File: config.mk
export PLATFORM = asap7
export DESIGN_NAME = serial_adder
export DESIGN_NICKNAME = d
export VERILOG_FILES = /design/src/rtl/adder_pkg.sv /design/src/rtl/serial_adder_full_adder.sv /design/src/rtl/serial_adder.sv
export SDC_FILE = /design/constraint.sdc
export NUM_CORES = 1
export LEC_CHECK = 0
export BUFFER_PORTS_ARGS = -buffer_cell BUFx2_ASAP7_75t_R
export CAP_MARGIN = 15
export CELL_PAD_IN_SITES_DETAIL_PLACEMENT = 0
export CELL_PAD_IN_SITES_GLOBAL_PLACEMENT = 1
export CORE_MARGIN = 0.75
export CORE_UTILIZATION = 51
export CORNER = TC
export CTS_BUF_LIST = BUFx2_ASAP7_75t_R BUFx4_ASAP7_75t_R BUFx8_ASAP7_75t_R
export CTS_CLUSTER_DIAMETER = 5
export DETAILED_ROUTE_END_ITERATION = 8
export PLACE_DENSITY = 0.95
export REMOVE_ABC_BUFFERS = 1
export SLEW_MARGIN = 20
export SYNTH_ARGS = -nofsm -noshare
export SYNTH_HDL_FRONTEND = slang
export SYNTH_SLANG_ARGS = --single-unit
export TNS_END_PERCENT = 1
File: constraint.sdc
# times in ps, capacitances in fF
create_clock -name clk -period 440 [get_ports clk]
set_clock_uncertainty 5 [all_clocks]
set_input_delay 66 -clock clk [delete_from_list [all_inputs] [get_ports clk]]
set_output_delay 66 -clock clk [all_outputs]
set_load 2 [all_outputs]
File: src/rtl/adder_pkg.sv
// Shared definitions for the adder test family.
// FSM states, mode encodings and the operand-width legality check.
package adder_pkg;

    typedef enum logic {
        ST_IDLE = 1'b0,
        ST_RUN  = 1'b1
    } state_e;

    localparam logic MODE_ADD = 1'b0;
    localparam logic MODE_SUB = 1'b1;

    localparam int WIDTH_MIN = 2;
    localparam int WIDTH_MAX = 64;

    function automatic bit width_ok(input int w);
        return (w >= WIDTH_MIN) && (w <= WIDTH_MAX);
    endfunction

endpackage

File: src/rtl/serial_adder_full_adder.sv
// 1-bit combinational full-adder cell.
// The single arithmetic element shared by every bit of a serial operation.
module full_adder (
    input  logic a,
    input  logic b,
    input  logic cin,
    output logic sum,
    output logic cout
);

    // Sum and carry of three single-bit inputs
    always_comb begin
        sum  = a ^ b ^ cin;
        cout = (a & b) | (cin & (a ^ b));
    end

endmodule

File: src/rtl/serial_adder.sv
// Bit-serial adder/subtractor, LSB first, one bit per clock.
// Subtraction is a + ~b + 1 with the +1 injected through the carry flop.
module serial_adder
    import adder_pkg::*;
#(
    parameter int WIDTH = 8
) (
    input  logic             clk,
    input  logic             rst_n,
    input  logic             start,
    input  logic             sub,
    input  logic [WIDTH-1:0] a,
    input  logic [WIDTH-1:0] b,
    output logic             busy,
    output logic             done,
    output logic [WIDTH-1:0] sum,
    output logic             carry_out,
    output logic             overflow
);

    localparam int CW = $clog2(WIDTH);
    localparam logic [CW-1:0] LAST = CW'(WIDTH - 1);

    if (!width_ok(WIDTH)) begin : g_width_chk
        $error("serial_adder: WIDTH out of range 2..64");
    end

    state_e           state_q, state_d;
    logic [WIDTH-1:0] a_q, a_d;
    logic [WIDTH-1:0] b_q, b_d;
    logic [WIDTH-1:0] r_q, r_d;
    logic [CW-1:0]    cnt_q, cnt_d;
    logic             c_q, c_d;
    logic [WIDTH-1:0] sum_q, sum_d;
    logic             cout_q, cout_d;
    logic             ovf_q, ovf_d;
    logic             done_q, done_d;

    logic fa_sum;
    logic fa_cout;

    full_adder u_fa (
        .a    (a_q[0]),
        .b    (b_q[0]),
        .cin  (c_q),
        .sum  (fa_sum),
        .cout (fa_cout)
    );

    // Next-state: latch operands on start, then shift one bit per cycle
    always_comb begin
        state_d = state_q;
        a_d     = a_q;
        b_d     = b_q;
        r_d     = r_q;
        cnt_d   = cnt_q;
        c_d     = c_q;
        sum_d   = sum_q;
        cout_d  = cout_q;
        ovf_d   = ovf_q;
        done_d  = 1'b0;
        unique case (state_q)
            ST_IDLE: begin
                if (start) begin
                    a_d     = a;
                    b_d     = (sub == MODE_SUB) ? ~b : b;
                    c_d     = sub;
                    cnt_d   = '0;
                    state_d = ST_RUN;
                end
            end
            ST_RUN: begin
                a_d = a_q >> 1;
                b_d = b_q >> 1;
                r_d = {fa_sum, r_q[WIDTH-1:1]};
                c_d = fa_cout;
                if (cnt_q == LAST) begin
                    sum_d   = r_d;
                    cout_d  = fa_cout;
                    ovf_d   = c_q ^ fa_cout;
                    done_d  = 1'b1;
                    state_d = ST_IDLE;
                end else begin
                    cnt_d = cnt_q + CW'(1);
                end
            end
            default: state_d = ST_IDLE;
        endcase
    end

    // State and datapath registers; reset aborts any operation silently
    always_ff @(posedge clk or negedge rst_n) begin
        if (!rst_n) begin
            state_q <= ST_IDLE;
            a_q     <= '0;
            b_q     <= '0;
            r_q     <= '0;
            cnt_q   <= '0;
            c_q     <= 1'b0;
            sum_q   <= '0;
            cout_q  <= 1'b0;
            ovf_q   <= 1'b0;
            done_q  <= 1'b0;
        end else begin
            state_q <= state_d;
            a_q     <= a_d;
            b_q     <= b_d;
            r_q     <= r_d;
            cnt_q   <= cnt_d;
            c_q     <= c_d;
            sum_q   <= sum_d;
            cout_q  <= cout_d;
            ovf_q   <= ovf_d;
            done_q  <= done_d;
        end
    end

    // Outputs come straight from registers
    always_comb begin
        busy      = (state_q == ST_RUN);
        done      = done_q;
        sum       = sum_q;
        carry_out = cout_q;
        overflow  = ovf_q;
    end

endmodule
Word level (Yosys, flattened, before mapping)
Cells that the tools add are included.
{"block": "word_totals", "reg_bits": 40}
{"block": "op_classes", "n_addsub": 1, "eq_ne": 3, "n_mux": 15, "bitwise_logic": 8, "reduce_logical": 2}
{"cell": "$pmux 8 s2", "n": 2}
{"cell": "$mux 8", "n": 3}
{"cell": "$not 8->8", "n": 1}
{"cell": "$mux 3", "n": 2}
{"cell": "$pmux 3 s2", "n": 1}
{"cell": "$mux 1", "n": 5}
{"cell": "$ne 2x2->1 const B", "n": 2}
{"cell": "$pmux 1 s2", "n": 2}
{"cell": "$reduce_and 2->1", "n": 2}
{"cell": "$add 3x1->3 const B", "n": 1}
{"cell": "$eq 3x3->1 const B", "n": 1}
{"cell": "$xor 1x1->1", "n": 3}
{"cell": "$and 1x1->1", "n": 2}
{"cell": "$not 1->1", "n": 1}
{"cell": "$or 1x1->1", "n": 1}

Longest topological paths before layout
Gate-level depths: netlist (run 1).
{"block": "logic_depth", "ltp_word": 4, "ltp_mapped": 5, "depth_no_buf": 5}

By module
Synthesis (run 1) repeated with hierarchy kept, for this count alone.
{"block": "unflattened", "hier_cells": 185, "area_unflattened_um2": 28.504}
{"module": "serial_adder", "instances": 1, "cells_each": 182, "area_per_inst_um2": 28.154, "seq_area_each_um2": 14.784}
{"module": "full_adder", "instances": 1, "cells_each": 3, "area_per_inst_um2": 0.350, "seq_area_each_um2": 0.000}

Worst setup path before layout (run 1)
No wires, ideal clock.
{"block": "synth_path", "path_kind": "register to register", "startpoint": "register c_q", "endpoint": "register sum_q[7] (netlist: sum[7])", "setup_time_ps": 18.8, "arrival_ps": 195.2, "setup_slack_ps": 221.0, "stages_incl_launch_ff": 6, "n_path_buf": 0, "synth_period_minus_slack_ps": 219.0, "cell_sequence": "DFFASRHQNx1 > INVx1 > FAx1 > INVx1 > OR2x2 > OA21x2"}
{"block": "synth_via", "elab_chain_cells": 1}
{"element": "start: declaration", "line": "serial_adder.sv:33", "source": "logic c_q, c_d;"}
{"element": "start signal: assignment", "line": "serial_adder.sv:99", "source": "c_q <= 1'b0;"}
{"element": "start signal: assignment", "line": "serial_adder.sv:110", "source": "c_q <= c_d;"}
{"element": "$xor 1x1->1", "line": "serial_adder_full_adder.sv:13", "source": "sum = a ^ b ^ cin;"}
{"element": "end signal: assignment", "line": "serial_adder.sv:111", "source": "sum_q <= sum_d;"}
{"element": "end: declaration", "line": "serial_adder.sv:34", "source": "logic [WIDTH-1:0] sum_q, sum_d;"}
Every way passes these cells.
A chain may end at the register's enable or synchronous reset.

Worst setup path in the final report (run 1)
{"block": "layout_path", "startpoint": "register state_q (netlist: busy)", "endpoint": "output busy"}
{"element": "start: declaration", "line": "serial_adder.sv:28", "source": "state_e state_q, state_d;"}
{"element": "start signal: assignment", "line": "serial_adder.sv:105", "source": "state_q <= state_d;"}
{"element": "end: declaration", "line": "serial_adder.sv:14", "source": "output logic busy,"}
No word-level cell between the ends.

==> results of run 1 <==
## how the worst max path moves through the flow
stage | startpoint | endpoint | slack (ps)
6_report | busy$_DFF_PN0_ | busy | 124
5_1_grt | busy$_DFF_PN0_ | busy | 113
4_1_cts | busy$_DFF_PN0_ | busy | 123
3_5_place_dp | busy$_DFF_PN0_ | sum[2]$_DFFE_PN0P_ | 153
3_3_place_gp | busy$_DFF_PN0_ | sum[2]$_DFFE_PN0P_ | 156
2_1_floorplan | busy$_DFF_PN0_ | cnt_q[0]$_DFFE_PN0P_ | 90
## where the power goes
part / total (mW) / internal [mW] / switching [mW]
combinational: 0.212 / 0.108 / 0.104
sequential: 0.204 / 0.175 / 0.0290
clock: 0.0555 / 0.0207 / 0.0348
## stage by stage
stage	hold slack, ps	power (mW)
floorplan	39.8	0.377
global placement	52.0	0.417
detailed placement	52.4	0.421
CTS	30.6	0.474
global route	28.6	0.491
finish	32.2	0.472
## area by class of cell
| type | count | share of cell area |
|---|---|---|
| multi-input cells | 105 | 0.334 |
| repair buffers | 34 | 0.0740 |
| clock buffers | 6 | 0.0158 |
| inverters | 33 | 0.0423 |
| clock inverters | 2 | 0.00385 |
| well taps | 54 | 0.0462 |
| tie cells | 39 | 0.0500 |
| flip-flops and latches | 39 | 0.434 |
## registers in the layout, indices dropped and copies added (netlist names)
signal / flops
c_q: 1
carry_out: 1
a_q: 8
busy: 1
sum: 8
overflow: 1
cnt_q: 3
r_q: 7
b_q: 8
done: 1
## layout by cell type (no fill, tap or decap)
master / count
XNOR2x2: 7
OR4x1: 1
OAI21x1: 1
XOR2x2: 2
BUFx2: 36
FAx1: 1
NOR2x1: 2
NAND2x1: 23
INVx2: 1
OA211x2: 8
AND2x2: 3
AOI21x1: 10
BUFx8: 1
INVx3: 1
BUFx3: 3
OR3x1: 1
AO22x1: 7
INVx1: 33
OR2x2: 9
TIEHIx1: 39
OA21x2: 29
AO31x2: 1
DFFASRHQNx1: 39
## cell families after synthesis
logic type / synth area share
buffers and inverters: 0.0854
flip-flops: 0.516
AND/OR/NAND/NOR: 0.119
XOR/XNOR: 0.0503
adder cells (fa/ha/maj): 0.00712
AO/OA/AOI/OAI: 0.221
other: 0.00153
## metal layers
layer  share of wire  wire (microns)  up-vias
M1                 -               -      691
M2              0.42             181      971
M3              0.48             207       76
M4             0.070              30       14
M5             0.021               9        0
M6                 0               0        0
M7                 0               0        -
==> flow_metrics.tcl, run 1 <==
set metrics [dict create \
    grt_usage 0.0710 \
    cp_top_family "buffers and inverters" \
    grt-ovfl-total 0 \
    finalCriticalPeriod_ps 316 \
    pin_count 32 \
    first_global_vias 1673 \
    hold_depth 2 \
    vias 1752 \
    reg2reg_to "sum[2]$_DFFE_PN0P_" \
    io_buffers 31 \
    h-tree-depth 2 \
    maxSlewViolCount 0 \
    postCtsSetupRepairBufs 0 \
    startpoint_type "flop" \
    path_buf_inv 4 \
    maxCapViolations 0 \
    cp_max_fo 19 \
    grt_start_max_net_pins 40 \
    regToRegStartpoint "busy$_DFF_PN0_" \
    cp.arrival_ps 245 \
    wl_microns 428 \
    worst-r2r-setup-slack_ps 148 \
    multiInputGateArea_sq_um 11.4 \
    drc_errors 0 \
    leakagePower_nw 21.2 \
    criticalPathCategory "reg2out" \
    clock_latency_ps 53 \
    cts-root-buf "BUFx2" \
    wire_per_inst_microns 1.37 \
    cts.sinks 39 \
    cts_resized 0 \
    cts_buffers 5 \
    drive_above_1_share 0.391 \
    netlist_area_sq_um 28.7 \
    grt_pass1_wl_microns 720 \
    end_kind "primary output" \
    fillers 320 \
    synth.most_common_cell "DFFASRHQNx1" \
    cts_tree "built" \
    slew_headroom 0.479 \
    hold_violations 0 \
    dieArea_sq_um 81.0 \
    synth_area_leader_cell "DFFASRHQNx1" \
    rr_worst_depth 4 \
    n_antenna_cell 0 \
    instances_no_fill 312 \
    clock_path_buffers 2 \
    seqCellArea_sq_um 14.8 \
    synth_cells 189 \
    fin_util 0.628 \
    die_h_microns 9.00 \
    syn_avg_cell_area_sq_um 0.152 \
    die_w_microns 9.00 \
    crit_required_ps 369 \
    setup_ws_ps 124 \
    hp-start "a[7]" \
    dr.pass1.iters 2 \
    synth_ff_type "DFFASRHQNx1" \
    path_depth 4 \
    dp_hpwl_microns 303 \
    period_share 0.719 \
    status "finished clean" \
    coreArea_sq_um 54.3 \
    dpl_cell_area_sq_um 33.4 \
    globalRoutem2Util 0.167 \
    busiest_layer "M2" \
    area_growth_pct 18.9 \
    vdd_drop_max_uv 2730 \
    fin_area_sq_um 34.1 \
    initial_core_util 0.528 \
    vias_per_cell 5.62 \
    power_density_nw_per_um2 13800 \
    use_m4 0.0257 \
    fin_nets 278 \
    yosysWarnings 1 \
    cts.clk_slew.worst_paths_ps 36 \
    rsz0062_at_grt "no" \
    ant_nets 0 \
    seq_area_frac_synth 0.516 \
    synth.top_cell.area_share 0.516 \
    synthTopCellsByCount "DFFASRHQNx1, INVx1, OA21x2" \
    hold_buffers 0 \
    use_m3 0.137 \
    holdPathEnd "a_q[7]$_DFFE_PN0P_" \
    drt_first_iter_violations 39 \
    ys_ff_latch 39 \
    place_inst 304 \
    cpMaxStageDelayCell "DFFASRHQNx1" \
    hold_class "in2reg" \
    timing.fmax_mhz 3160 \
    place.gp.congestion 0.522 \
    final.setup.tns_ps 0 \
    crit_path_cell_trace "BUFx3, INVx1, BUFx3, BUFx2" \
    pre_cts_slack_ps 153 \
    worst_pin_slew_ps 167 \
    async_reset_ff_frac 1.00 \
    synth.area.top_cells "DFFASRHQNx1, OA21x2, NAND2x1, INVx1, AOI21x1" \
    rows 27 \
    synth_cell_type_count 22 \
    crit_top_cell "BUFx3" \
    setup_viol_count_final 0 \
    critPathMaxStageDelay_ps 66 \
]
No activity file was read; power rests on OpenSTA's default activity.
==> run 2, diff against run 1 <==
CORE_UTILIZATION = 43   (was 51)
PLACE_DENSITY = 0.89   (was 0.95)
clock period = 290 ps   (was 440 ps; I/O delays follow)
==> run 2 against run 1 <==
Register-to-register slack lost 110 ps. Critical path type unchanged. Clock power grew 42%. Via count shrank 1.1%. Cell count grew 2.2%. Non-clock buffer count grew 2. Wire length shrank 3.5%. Setup slack lost 100 ps. Hold slack lost 24 ps. Flip-flop and latch count is the same.
==> flow_metrics.tcl, run 2 (synthesized netlist as in run 1, its figures left out) <==
set metrics [dict create \
    drt_first_iter_violations 21 \
    cts_tree "built" \
    worst_pin_slew_ps 164 \
    cp.arrival_ps 218 \
    cts.clk_slew.worst_paths_ps 36 \
    period_share 0.918 \
    power.share.sequential 0.434 \
    rsz0062_at_grt "no" \
    drc_errors 0 \
    io_buffers 31 \
    hold_violations 0 \
    clock_path_buffers 2 \
    internal_power_uw 463 \
    worst-r2r-setup-slack_ps 43 \
    power_frac_clock 0.111 \
    timing.fmax_mhz 3760 \
    crit_required_ps 242 \
    status "finished clean" \
    dieArea_sq_um 93.4 \
    cts_resized 0 \
    first_global_vias 1774 \
    wl_m2_microns 166 \
    maxSlewViolCount 0 \
    vias 1732 \
    switchingPower_uw 249 \
    m3_length_microns 200 \
    startpoint_type "flop" \
    grt_pass1_wl_microns 744 \
    coreArea_sq_um 66.0 \
    n_antenna_cell 0 \
    postCtsSetupRepairBufs 0 \
    rows 30 \
    wire_per_inst_microns 1.29 \
    wl_m4_microns 37 \
    total_power_uw 712 \
    slew_headroom 0.486 \
    wl_microns 413 \
    setup_viol_count_final 0 \
    die_w_microns 9.67 \
    fin_nets 280 \
    end_kind "primary output" \
    cts.sinks 39 \
    finalCriticalPeriod_ps 266 \
    power_density_nw_per_um2 20700 \
    leakagePower_nw 21.5 \
    p_comb_frac 0.455 \
    dr.pass1.iters 4 \
    crit_path_cell_trace "INVx1, BUFx2" \
    p_sw_frac 0.350 \
    cp_max_fo 12 \
    pin_count 32 \
    hold_buffers 0 \
    grt-ovfl-total 0 \
    top_layer "M5" \
    grt_usage 0.0634 \
    grt_start_max_net_pins 40 \
    hold_class "in2async" \
    area_growth_pct 20.1 \
    cpMaxStageDelayCell "DFFASRHQNx1" \
    maxCapViolations 0 \
    place.gp.congestion 0.546 \
    critPathMaxStageDelay_ps 74 \
    criticalPathCategory "reg2out" \
    initial_core_util 0.434 \
    clock_latency_ps 53 \
    dp_hpwl_microns 307 \
    drive_above_1_share 0.394 \
    final.setup.tns_ps 0 \
    final_cell_mix "DFFASRHQNx1, TIEHIx1, BUFx2" \
    cts_buffers 5 \
    h-tree-depth 2 \
    die_h_microns 9.67 \
    vias_per_cell 5.43 \
    cts-root-buf "BUFx2" \
    ant_nets 0 \
    vdd_drop_max_uv 4490 \
]
[run 2: changes by cell type in the layout (fill, tap and decap cells not counted)]
cell,change
BUFx3,+1
BUFx6f,+1
INVx3,-1
[run 2: worst paths after layout]
path / startpoint / to / cells after the start
setup reg to reg: cnt_q[0]$_DFFE_PN0P_ / overflow$_DFFE_PN0P_ / 3
hold reg to reg: a_q[3]$_DFFE_PN0P_ / a_q[2]$_DFFE_PN0P_ / 1
hold / removal: rst_n / sum[3]$_DFFE_PN0P_ / 1
min in group clk: a[7] / a_q[7]$_DFFE_PN0P_ / 2
max in group asynchronous: rst_n / c_q$_DFFE_PN0P_ / 1
setup / recovery: busy$_DFF_PN0_ / busy / 2
[run 2: layout make-up]
class,count,area [sq um]
flip-flops and latches,39,14.8
repair buffers,36,2.76
clock inverters,1,0.0583
clock buffers,6,0.539
inverters,33,1.44
tie cells,39,1.71
well taps,60,1.75
multi-input cells,105,11.4
fillers,363,31.6
[run 2: worst max-delay path: cells and delay by family, from the launching register on]
kind | cells | cell delay (ps)
flip-flops | 1 | 74
buffers and inverters | 2 | 89
[run 2: layer usage]
layer  track usage  up-vias
M1               -      694
M2           0.146      945
M3           0.125       78
M4          0.0204       15
M5          0.0185        0
M6               0        0
M7               0        -
[run 2: per-stage QoR]
stage / hold WS [ps] / cell area [sq um] / cells / util / setup WS [ps]
after detailed placement: 51.4 / 33.8 / 312 / 0.512 / 48.0
final: 8.39 / 34.4 / 319 / 0.521 / 23.9
after global placement: 52.8 / 33.8 / 312 / 0.512 / 53.6
after CTS: 9.60 / 34.4 / 319 / 0.521 / 20.9
after floorplan: 17.3 / 29.3 / 216 / - / -60.3
after global routing: 6.01 / 34.4 / 319 / 0.521 / 11.7
[run 2: power by group through the flow]
stage	clock, mW	sequential [mW]	combinational [mW]
2_1_floorplan	0	0.324	0.248
3_3_place_gp	0	0.314	0.323
3_5_place_dp	0	0.315	0.327
4_1_cts	0.0802	0.310	0.327
5_1_grt	0.0851	0.315	0.345
6_report	0.0790	0.309	0.324
==> run 3, diff against run 2 <==
HOLD_SLACK_MARGIN = 10.0   (was default)
==> run 3 against run 2 <==
First-iteration DRC count grew 4.8%. Combinational power is essentially flat. Fmax shrank 0.52%. Flip-flop and latch count is the same. Final area grew 0.21%. Via count grew 3.4%. Hold slack lost 0.19 ps. Setup slack lost 1.4 ps. Largest cell class unchanged.
==> flow_metrics.tcl, run 3 (synthesized netlist as in run 1, its figures left out) <==
set metrics [dict create \
    use_m4 0.0204 \
    use_m3 0.125 \
    wl_m4_microns 35 \
    power_frac_clock 0.112 \
    m3_length_microns 198 \
    end_kind "primary output" \
    regToRegStartpoint "cnt_q[0]$_DFFE_PN0P_" \
    worst_pin_slew_ps 163 \
    die_w_microns 9.67 \
    hold-worst-slack_ps 8.20 \
    crit_path_cell_trace "INVx1, BUFx2" \
    drt_first_iter_violations 22 \
    vdd_drop_max_uv 4520 \
    initial_core_util 0.434 \
    drc_errors 0 \
    coreArea_sq_um 66.0 \
    critPathMaxStageDelay_ps 74 \
    internal_power_uw 463 \
    status "finished clean" \
    globalRoutem2Util 0.146 \
    grt_pass1_wl_microns 744 \
    dpl_cell_area_sq_um 33.8 \
    wire_per_inst_microns 1.30 \
    place.gp.congestion 0.546 \
    power.share.sequential 0.434 \
    hold_class "in2async" \
    n_antenna_cell 0 \
    crit_required_ps 242 \
    startpoint_type "flop" \
    maxCapViolations 0 \
    slew_headroom 0.490 \
    clock_path_buffers 2 \
    cts.clk_slew.worst_paths_ps 38 \
    wl_m2_microns 174 \
    cp_max_fo 12 \
    fin_nets 281 \
    wl_microns 417 \
    power_density_nw_per_um2 20700 \
    dr.pass1.iters 2 \
    dieArea_sq_um 93.4 \
    hold_violations 0 \
    worst-r2r-setup-slack_ps 43 \
    grt-ovfl-total 0 \
    multiInputGateArea_sq_um 11.4 \
    cts-root-buf "BUFx2" \
    rows 30 \
    busiest_layer "M2" \
    drive_above_1_share 0.396 \
    seqCellArea_sq_um 14.8 \
    area_growth_pct 20.3 \
    final.setup.tns_ps 0 \
    path_buf_inv 2 \
    period_share 0.923 \
    switchingPower_uw 251 \
    grt_start_max_net_pins 40 \
    dp_hpwl_microns 307 \
    vias 1791 \
    p_sw_frac 0.352 \
    fin_area_sq_um 34.5 \
    cp.arrival_ps 219 \
    ant_nets 0 \
    fillers 362 \
    grt_usage 0.0634 \
    setup_viol_count_final 0 \
    vias_per_cell 5.60 \
    crit_start "busy$_DFF_PN0_" \
    maxSlewViolCount 0 \
    final_cell_mix "DFFASRHQNx1, TIEHIx1, BUFx2" \
    cpMaxStageDelayCell "DFFASRHQNx1" \
    rsz0062_at_grt "no" \
    pin_count 32 \
    h-tree-depth 2 \
    cp_top_family "buffers and inverters" \
    finalCriticalPeriod_ps 268 \
    criticalPathCategory "reg2out" \
    timing.fmax_mhz 3740 \
    cts_tree "built" \
    cts_buffers 5 \
    p_comb_frac 0.455 \
    die_h_microns 9.67 \
    cts.sinks 39 \
    io_buffers 31 \
    first_global_vias 1774 \
    clock_latency_ps 53 \
    leakagePower_nw 21.6 \
]
[run 3: cell types whose count changed in the layout (fill, tap and decap cells not counted)]
cell   previous run  this run
BUFx2            36        37
[run 3: worst reg2reg max path, delay by kind of cell (launching register included)]
kind	cells	stage delay [ps]
DFF	1	84
AOI/OAI and AO/OA	1	36
and+or+nand+nor	1	58
buffers and inverters	1	48
[run 3: worst paths after layout]
path	to	cells past startpoint
worst min-delay path	sum[1]$_DFFE_PN0P_	1
min in group clk	a_q[6]$_DFFE_PN0P_	3
max in group asynchronous	b_q[3]$_DFFE_PN0P_	1
worst max register to register	overflow$_DFFE_PN0P_	3
worst max-delay path	busy	2
worst min register to register	a_q[2]$_DFFE_PN0P_	1
[run 3: repair_timing]
action / in CTS / in global routing
endpoints found under the hold margin: 1 / 0
resized for setup: 0 / 0
endpoints found under the setup margin: 0 / 0
setup buffers: 0 / 0
hold buffers: 1 / 0
[run 3: per-layer routing]
layer  vias up  share of wire
M7           -              0
M6           0              0
M5           0          0.019
M4          15          0.084
M3          87           0.47
M2         993           0.42
M1         696              -
[run 3: metrics by stage]
stage               std cells   util  setup WS, ps  total power [mW]
floorplan                 216      -         -60.3             0.572
global placement          312  0.512          53.6             0.637
detailed placement        312  0.512          48.0             0.642
CTS                       320  0.523          20.9             0.718
global route              320  0.523          11.7             0.745
finish                    320  0.523          22.5             0.714
[run 3: layout make-up]
class / count / area share
clock inverter: 1 / 0.00169
multi-input combinational: 105 / 0.330
tap: 60 / 0.0507
timing repair buffer: 37 / 0.0820
sequential: 39 / 0.428
clock buffer: 6 / 0.0156
tie: 39 / 0.0494
inverter: 33 / 0.0418
[run 3: power by group through the flow]
| stage | sequential (mW) | clock [mW] | combinational (mW) |
|---|---|---|---|
| after floorplan | 0.324 | 0 | 0.248 |
| after global placement | 0.314 | 0 | 0.323 |
| after detailed placement | 0.315 | 0 | 0.327 |
| after CTS | 0.310 | 0.0802 | 0.327 |
| after global routing | 0.315 | 0.0851 | 0.346 |
| final | 0.310 | 0.0798 | 0.325 |
